[src/rtl/riscv_pkg.sv]
// Shared RISC-V pipeline definitions: ALU control codes, ALUOp encodings, funct3 values.
package riscv_pkg;

    localparam int unsigned ALU_CTRL_W = 4;
    localparam int unsigned ALU_OP_W   = 2;
    localparam int unsigned FUNCT3_W   = 3;

    typedef enum logic [ALU_CTRL_W-1:0] {
        ALU_AND = 4'b0000,
        ALU_OR  = 4'b0001,
        ALU_ADD = 4'b0010,
        ALU_SUB = 4'b0110,
        ALU_SLT = 4'b0111,
        ALU_NOR = 4'b1100
    } alu_ctrl_e;

    typedef enum logic [ALU_OP_W-1:0] {
        ALUOP_LS    = 2'b00,
        ALUOP_BR    = 2'b01,
        ALUOP_RTYPE = 2'b10,
        ALUOP_NOR   = 2'b11
    } alu_op_e;

    localparam logic [FUNCT3_W-1:0] F3_ADD_SUB = 3'b000;
    localparam logic [FUNCT3_W-1:0] F3_SLT     = 3'b010;
    localparam logic [FUNCT3_W-1:0] F3_OR      = 3'b110;
    localparam logic [FUNCT3_W-1:0] F3_AND     = 3'b111;

    // Decoded ALU control payload carried into the ID/EX register
    typedef struct packed {
        logic [ALU_CTRL_W-1:0] alu_ctrl;
        logic                  illegal;
    } alu_dec_t;

endpackage

[src/rtl/riscv_alu_ctrl.sv]
// Combinational ALU control decoder: ALUOp/funct3/bit30/alu_src -> {ainvert, bnegate, op}.
module riscv_alu_ctrl
    import riscv_pkg::*;
(
    input  logic [ALU_OP_W-1:0]   alu_op,
    input  logic [FUNCT3_W-1:0]   funct3,
    input  logic                  funct7_5,
    input  logic                  alu_src,
    output logic [ALU_CTRL_W-1:0] alu_ctrl_c,
    output logic                  illegal_c
);

    // Decode ALUOp first, then funct3 for R/I-type arithmetic
    always_comb begin
        alu_ctrl_c = ALU_ADD;
        illegal_c  = 1'b0;
        case (alu_op)
            ALUOP_LS:  alu_ctrl_c = ALU_ADD;
            ALUOP_BR:  alu_ctrl_c = ALU_SUB;
            ALUOP_NOR: alu_ctrl_c = ALU_NOR;
            default: begin
                case (funct3)
                    // bit 30 only selects sub for register-register forms
                    F3_ADD_SUB: alu_ctrl_c = (funct7_5 & ~alu_src) ? ALU_SUB : ALU_ADD;
                    F3_AND:     alu_ctrl_c = ALU_AND;
                    F3_OR:      alu_ctrl_c = ALU_OR;
                    F3_SLT:     alu_ctrl_c = ALU_SLT;
                    default: begin
                        alu_ctrl_c = ALU_AND;
                        illegal_c  = 1'b1;
                    end
                endcase
            end
        endcase
    end

endmodule

[src/rtl/riscv_id_ex.sv]
// ID/EX pipeline register: ALU control decode, B-operand select, single-entry
// valid/ready output register with flush.
// Optional feature macro: RISCV_IDEX_PERF_EN adds saturating stall/flush counters.
module riscv_id_ex
    import riscv_pkg::*;
#(
    parameter int unsigned WIDTH  = 32,
    parameter int unsigned REG_AW = 5
) (
    input  logic                  clk,
    input  logic                  rst_n,
    input  logic                  in_valid,
    output logic                  in_ready,
    input  logic [WIDTH-1:0]      in_pc,
    input  logic [WIDTH-1:0]      in_rs1_data,
    input  logic [WIDTH-1:0]      in_rs2_data,
    input  logic [WIDTH-1:0]      in_imm,
    input  logic [REG_AW-1:0]     in_rd,
    input  logic [ALU_OP_W-1:0]   in_alu_op,
    input  logic [FUNCT3_W-1:0]   in_funct3,
    input  logic                  in_funct7_5,
    input  logic                  in_alu_src,
    input  logic                  in_reg_write,
    input  logic                  flush,
    output logic                  out_valid,
    input  logic                  out_ready,
    output logic [WIDTH-1:0]      out_a,
    output logic [WIDTH-1:0]      out_b,
    output logic [ALU_CTRL_W-1:0] out_alu_ctrl,
    output logic                  out_illegal,
    output logic [WIDTH-1:0]      out_rs2_data,
    output logic [WIDTH-1:0]      out_pc,
    output logic [REG_AW-1:0]     out_rd,
    output logic                  out_reg_write
`ifdef RISCV_IDEX_PERF_EN
    ,
    output logic [31:0]           perf_stall_cycles,
    output logic [31:0]           perf_flush_count
`endif
);

    alu_dec_t   dec;
    logic       load;

    riscv_alu_ctrl u_alu_ctrl (
        .alu_op     (in_alu_op),
        .funct3     (in_funct3),
        .funct7_5   (in_funct7_5),
        .alu_src    (in_alu_src),
        .alu_ctrl_c (dec.alu_ctrl),
        .illegal_c  (dec.illegal)
    );

    // Ready whenever the slot is empty or being drained this cycle
    assign in_ready = ~out_valid | out_ready;
    assign load     = in_valid & in_ready & ~flush;

    // Valid bit: flush > load > drain > hold
    always_ff @(posedge clk or negedge rst_n) begin
        if (!rst_n) begin
            out_valid <= 1'b0;
        end else if (flush) begin
            out_valid <= 1'b0;
        end else if (load) begin
            out_valid <= 1'b1;
        end else if (out_ready) begin
            out_valid <= 1'b0;
        end
    end

    // Payload only changes on a load, so held entries stay bit-stable
    always_ff @(posedge clk or negedge rst_n) begin
        if (!rst_n) begin
            out_a         <= '0;
            out_b         <= '0;
            out_alu_ctrl  <= '0;
            out_illegal   <= 1'b0;
            out_rs2_data  <= '0;
            out_pc        <= '0;
            out_rd        <= '0;
            out_reg_write <= 1'b0;
        end else if (load) begin
            out_a         <= in_rs1_data;
            out_b         <= in_alu_src ? in_imm : in_rs2_data;
            out_alu_ctrl  <= dec.alu_ctrl;
            out_illegal   <= dec.illegal;
            out_rs2_data  <= in_rs2_data;
            out_pc        <= in_pc;
            out_rd        <= in_rd;
            out_reg_write <= in_reg_write;
        end
    end

`ifdef RISCV_IDEX_PERF_EN
    // Saturating stall and flush event counters
    always_ff @(posedge clk or negedge rst_n) begin
        if (!rst_n) begin
            perf_stall_cycles <= '0;
            perf_flush_count  <= '0;
        end else begin
            if (out_valid && !out_ready && perf_stall_cycles != 32'hFFFF_FFFF) begin
                perf_stall_cycles <= perf_stall_cycles + 32'd1;
            end
            if (flush && (out_valid || in_valid) && perf_flush_count != 32'hFFFF_FFFF) begin
                perf_flush_count <= perf_flush_count + 32'd1;
            end
        end
    end
`endif

endmodule

[config.mk]
export PLATFORM = asap7
export DESIGN_NAME = riscv_id_ex
export DESIGN_NICKNAME = d
export VERILOG_FILES = /design/src/rtl/riscv_pkg.sv /design/src/rtl/riscv_alu_ctrl.sv /design/src/rtl/riscv_id_ex.sv
export SDC_FILE = /design/constraint.sdc
export NUM_CORES = 1
export LEC_CHECK = 0
export BUFFER_PORTS_ARGS = -buffer_cell BUFx4_ASAP7_75t_R
export CAP_MARGIN = 20
export CORE_MARGIN = 3
export CORE_UTILIZATION = 38
export CORNER = TC
export CTS_CLUSTER_SIZE = 8
export DETAILED_ROUTE_END_ITERATION = 10
export PLACE_DENSITY = 0.65
export SYNTH_ARGS = -nofsm -noshare
export SYNTH_HDL_FRONTEND = slang
export SYNTH_SLANG_ARGS = --single-unit
[constraint.sdc]
# times in ps, capacitances in fF
create_clock -name clk -period 636 [get_ports clk]
set_input_delay 127.2 -clock clk [delete_from_list [all_inputs] [get_ports clk]]
set_output_delay 127.2 -clock clk [all_outputs]
set_load 1 [all_outputs]
==> run summary <==
The die area is 472.7 sq um. On the worst path, the slowest cell contributes a delay of slightly below 70 ps. The number of buffer and inverter instances along the worst setup path is 2.

The run finished with clean final reports. The DRC marker count from the first detailed-route iteration came out at 192. The slew at the pin with the worst max-slew slack is ~250 ps. The largest net degree at the start of global routing came out at 79.

The number of buffers added to fix hold violations after cts came out at 0. The total clock sinks is 140. The final layout net count is about 1.2k. Traced cell by cell, the critical path runs through NOR2x1, INVx1, BUFx4. The M2 layer usage reported by global route is a little over an eighth. The number of global-route vias before repair came out at 6,656. The static leakage came out at approximately 0.10 uW.

Synthesis produced between 600 and 700 cells. The first global-routing pass estimated roughly 4300 um of wire. The M3 demand-to-capacity share in global routing is between 10% and 20%.

The tool flagged a number of max-cap violations equal to 0. Across all register-to-register paths, the minimum setup slack is 305 ps. The fraction of power consumed by sequential logic is a little under two fifths. The clock arrives with 5.831 ps of skew. The count of buffers added by post-CTS timing repair for setup is 0.

Static timing analysis puts the maximum clock frequency at approximately 2900 MHz. The fraction of power spent switching nets is between 20 and 30%. After detailed routing, the number of vias per cell comes to ~6. Sorting the synthesized cells by area gives the leading types as DFFASRHQNx1_ASAP7_75t_R, AND2x2_ASAP7_75t_R, AO21x1_ASAP7_75t_R.

TritonCTS built the clock tree. Port buffering added ~290 buffers. The largest fanout of any net on the critical path is 3. The total via count after detailed routing is slightly above 7k. The HPWL after detailed placement is 2372 um. The number of buffers created by CTS came out at 17. The worst-case clock buffer depth is 2. M2 is the most crowded layer. The initial core utilization is about two fifths. VDD sags by at most ~2.3 mV. The worst max-slew margin expressed relative to the limit came out at 21.63%. The cell with the biggest individual delay on the critical path is DFFASRHQNx1_ASAP7_75t_R. The aggregate global-route resource usage came out at about 7.5%. The placeable core area came out at roughly 240 sq um.

The count of pins on the block boundary is around 290. The count of synthesis-stage warnings from yosys came out at 1. The H-tree depth reported by CTS came out at 4.

The post-CTS clock slew at the launch and capture registers of the worst setup and hold paths came out at roughly 16 ps. The die width came out at ~22 um. The clock tree root driver cell is BUFx4_ASAP7_75t_R.

The worst setup path startpoint is out_valid. The number of slew-limit violations in the final report is 0. The worst setup path is of the reg2out kind. The largest area contributor in the netlist is DFFASRHQNx1_ASAP7_75t_R. Setup repair after global routing left no endpoint under its margin. The internal power summed over all cells came out at approximately 520 uW. The total of endpoints with negative setup slack in the final report came out at 0. The final hold violation count is 0. Fill cells in the final layout number 1,346. The reported net switching power came out at 215.7 uW.

The routed wire length came out at approximately 3000 um. The first detailed-routing pass took 4 iterations. The worst path in the final design needs a cycle of approximately 340 ps, including I/O delays and setup.

The number of design rule violations left after detail routing is 0. The synthesis-to-layout area growth came out at 44.19%. The kind of cell with the highest combined delay along the critical path is flip-flops. The number of placement rows is 57. Data on the critical path arrives at its endpoint at ~210 ps. The post-layout worst setup margin came out at ~300 ps.

The area share of the largest cell type after synthesis came out at a little under three fifths. STA classifies the critical path startpoint as a register. After detailed routing, the average wire length per cell comes to around 2.4 um.

Global routing used approximately 6.1% of the available M4 tracks. The area of the mapped netlist came out at between 90 and 100 sq um. The power per cell area came out at between 5000 and 6000 mW/mm^2.

The number of register bits inferred by synthesis came out at 140. Of the synthesized area, sequential elements account for between 50% and 60%. The proportion of power drawn by the clock network is 33.9%. The startpoint identified for the worst hold timing path is out_b[18]. The final antenna-violating net count came out at 0. The path class of the tightest hold or removal check is reg2reg. The average cell area after synthesis came out at 0.1391 sq um. For the worst-skew pair, the clock arrives at the later sink with an insertion delay of between 80 and 90 ps.

The post-synthesis cell type count came out at 21. The pre-CTS setup slack is ~230 ps. Routability-driven placement finished with a final weighted congestion of between 0.5 and 0.6. The startpoint identified for the worst register-to-register timing path is out_valid. The quantity of gates resized following cts is 0. The vertical die dimension came out at 21.74 um. The aggregate negative setup slack came out at 0 ps. The total overflow left after global routing is 0. The data required time at the worst endpoint is 509 ps. The power share of the combinational group came out at 28.1%. Of the available clock period, the critical path in the final layout requires between 50% and 60%. 0 antenna diodes ended up in the layout. The worst setup path is captured at an output port. Of the cells placed in the final design, the portion with a size suffix greater than 1 is a little over two fifths.
## layout make-up
| cell class | count | area (sq um) | share of cell area [%] |
|---|---|---|---|
| tap | 114 | 3.324 | 2.448 |
| clock inverter | 10 | 1.181 | 0.8698 |
| inverter | 180 | 7.902 | 5.820 |
| sequential | 140 | 53.07 | 39.09 |
| tie | 140 | 6.124 | 4.510 |
| clock buffer | 21 | 4.053 | 2.985 |
| timing repair buffer | 294 | 30.06 | 22.14 |
| multi-input combinational | 319 | 30.05 | 22.13 |
## final timing paths
| kind | endpoint | cells past startpoint |
|---|---|---|
| setup / recovery | in_ready | 3 |
| hold / removal | out_b[18] | 1 |
| setup reg to reg | out_a[0] | 4 |
| hold reg to reg | out_b[18] | 1 |
| max in group asynchronous | out_a[0] | 2 |
| min in group asynchronous | out_b[11] | 1 |
## logic make-up (layout without fill, tap and decap cells)
logic type,Yosys count,in the layout,share of synthesized area (%)
buffers and inverters,217,505,11.68
AOI/OAI and AO/OA,175,175,18.49
and+or+nand+nor,144,144,13.43
DFF,140,140,56.36
other,1,140,0.04645
## synthesized netlist by cell type
cell type,instances
OR3x1_ASAP7_75t_R,2
DFFASRHQNx1_ASAP7_75t_R,140
AND3x1_ASAP7_75t_R,2
INVx2_ASAP7_75t_R,1
OA21x2_ASAP7_75t_R,2
TIEHIx1_ASAP7_75t_R,1
BUFx3_ASAP7_75t_R,18
OR5x1_ASAP7_75t_R,1
AOI22x1_ASAP7_75t_R,1
AND2x2_ASAP7_75t_R,105
AO21x1_ASAP7_75t_R,103
AOI21x1_ASAP7_75t_R,34
BUFx6f_ASAP7_75t_R,2
OAI21x1_ASAP7_75t_R,1
BUFx2_ASAP7_75t_R,17
OR4x1_ASAP7_75t_R,1
INVx1_ASAP7_75t_R,179
AO32x1_ASAP7_75t_R,1
NOR2x1_ASAP7_75t_R,1
NAND2x1_ASAP7_75t_R,32
OA211x2_ASAP7_75t_R,33
## power groups by stage
stage	registers, uW	clock network [uW]	logic (uW)
after floorplan	283	0	95.4
after global placement	285	0	210
after detailed placement	285	0	211
after CTS	281	256	212
after global routing	283	264	221
final	280	250	207
## stage by stage
step / std cells / total power (uW) / hold slack [ps] / utilization (%) / instance area [sq um]
2_1_floorplan: 816 / 378.5 / 54.78 / - / 100.2
3_3_place_gp: 1187 / 495.3 / 57.60 / 53.98 / 130.5
3_5_place_dp: 1187 / 496.3 / 57.82 / 53.98 / 130.5
4_1_cts: 1218 / 748.2 / 57.89 / 56.14 / 135.8
5_1_grt: 1218 / 767.0 / 58.82 / 56.14 / 135.8
6_report: 1218 / 737.7 / 57.43 / 56.14 / 135.8
## per-layer routing
layer	routed length [um]	part of all wire (%)
M6	0	0
M7	0	0
M3	1144	39
M5	381	13
M2	956	32
M4	486	16
## flip-flops by register name, summed over array words and instances (netlist names)
register / count
out_rs2_data: 32
out_rd: 5
out_reg_write: 1
out_b: 32
out_alu_ctrl: 4
out_illegal: 1
out_valid: 1
out_a: 32
out_pc: 32
## layout by cell type, fill, tap and decap left out
cell type                 netlist  layout
OA211x2_ASAP7_75t_R            33      33
BUFx4_ASAP7_75t_R               0     287
AOI21x1_ASAP7_75t_R            34      34
BUFx10_ASAP7_75t_R              0      19
BUFx6f_ASAP7_75t_R              2       3
AO32x1_ASAP7_75t_R              1       1
NOR2x1_ASAP7_75t_R              1       1
AND2x2_ASAP7_75t_R            105     105
OR4x1_ASAP7_75t_R               1       1
BUFx3_ASAP7_75t_R              18       5
INVx1_ASAP7_75t_R             179     178
CKINVDCx5p33_ASAP7_75t_R        0       1
OAI21x1_ASAP7_75t_R             1       1
INVx3_ASAP7_75t_R               0       1
NAND2x1_ASAP7_75t_R            32      32
AND3x1_ASAP7_75t_R              2       2
INVx5_ASAP7_75t_R               0       2
BUFx2_ASAP7_75t_R              17       1
TIEHIx1_ASAP7_75t_R             1     140
AOI22x1_ASAP7_75t_R             1       1
OR3x1_ASAP7_75t_R               2       2
AO21x1_ASAP7_75t_R            103     103
INVx4_ASAP7_75t_R               0       4
DFFASRHQNx1_ASAP7_75t_R       140     140
OR5x1_ASAP7_75t_R               1       1
INVx2_ASAP7_75t_R               1       2
INVx6_ASAP7_75t_R               0       2
OA21x2_ASAP7_75t_R              2       2
Power figures use the tool's default switching activity.
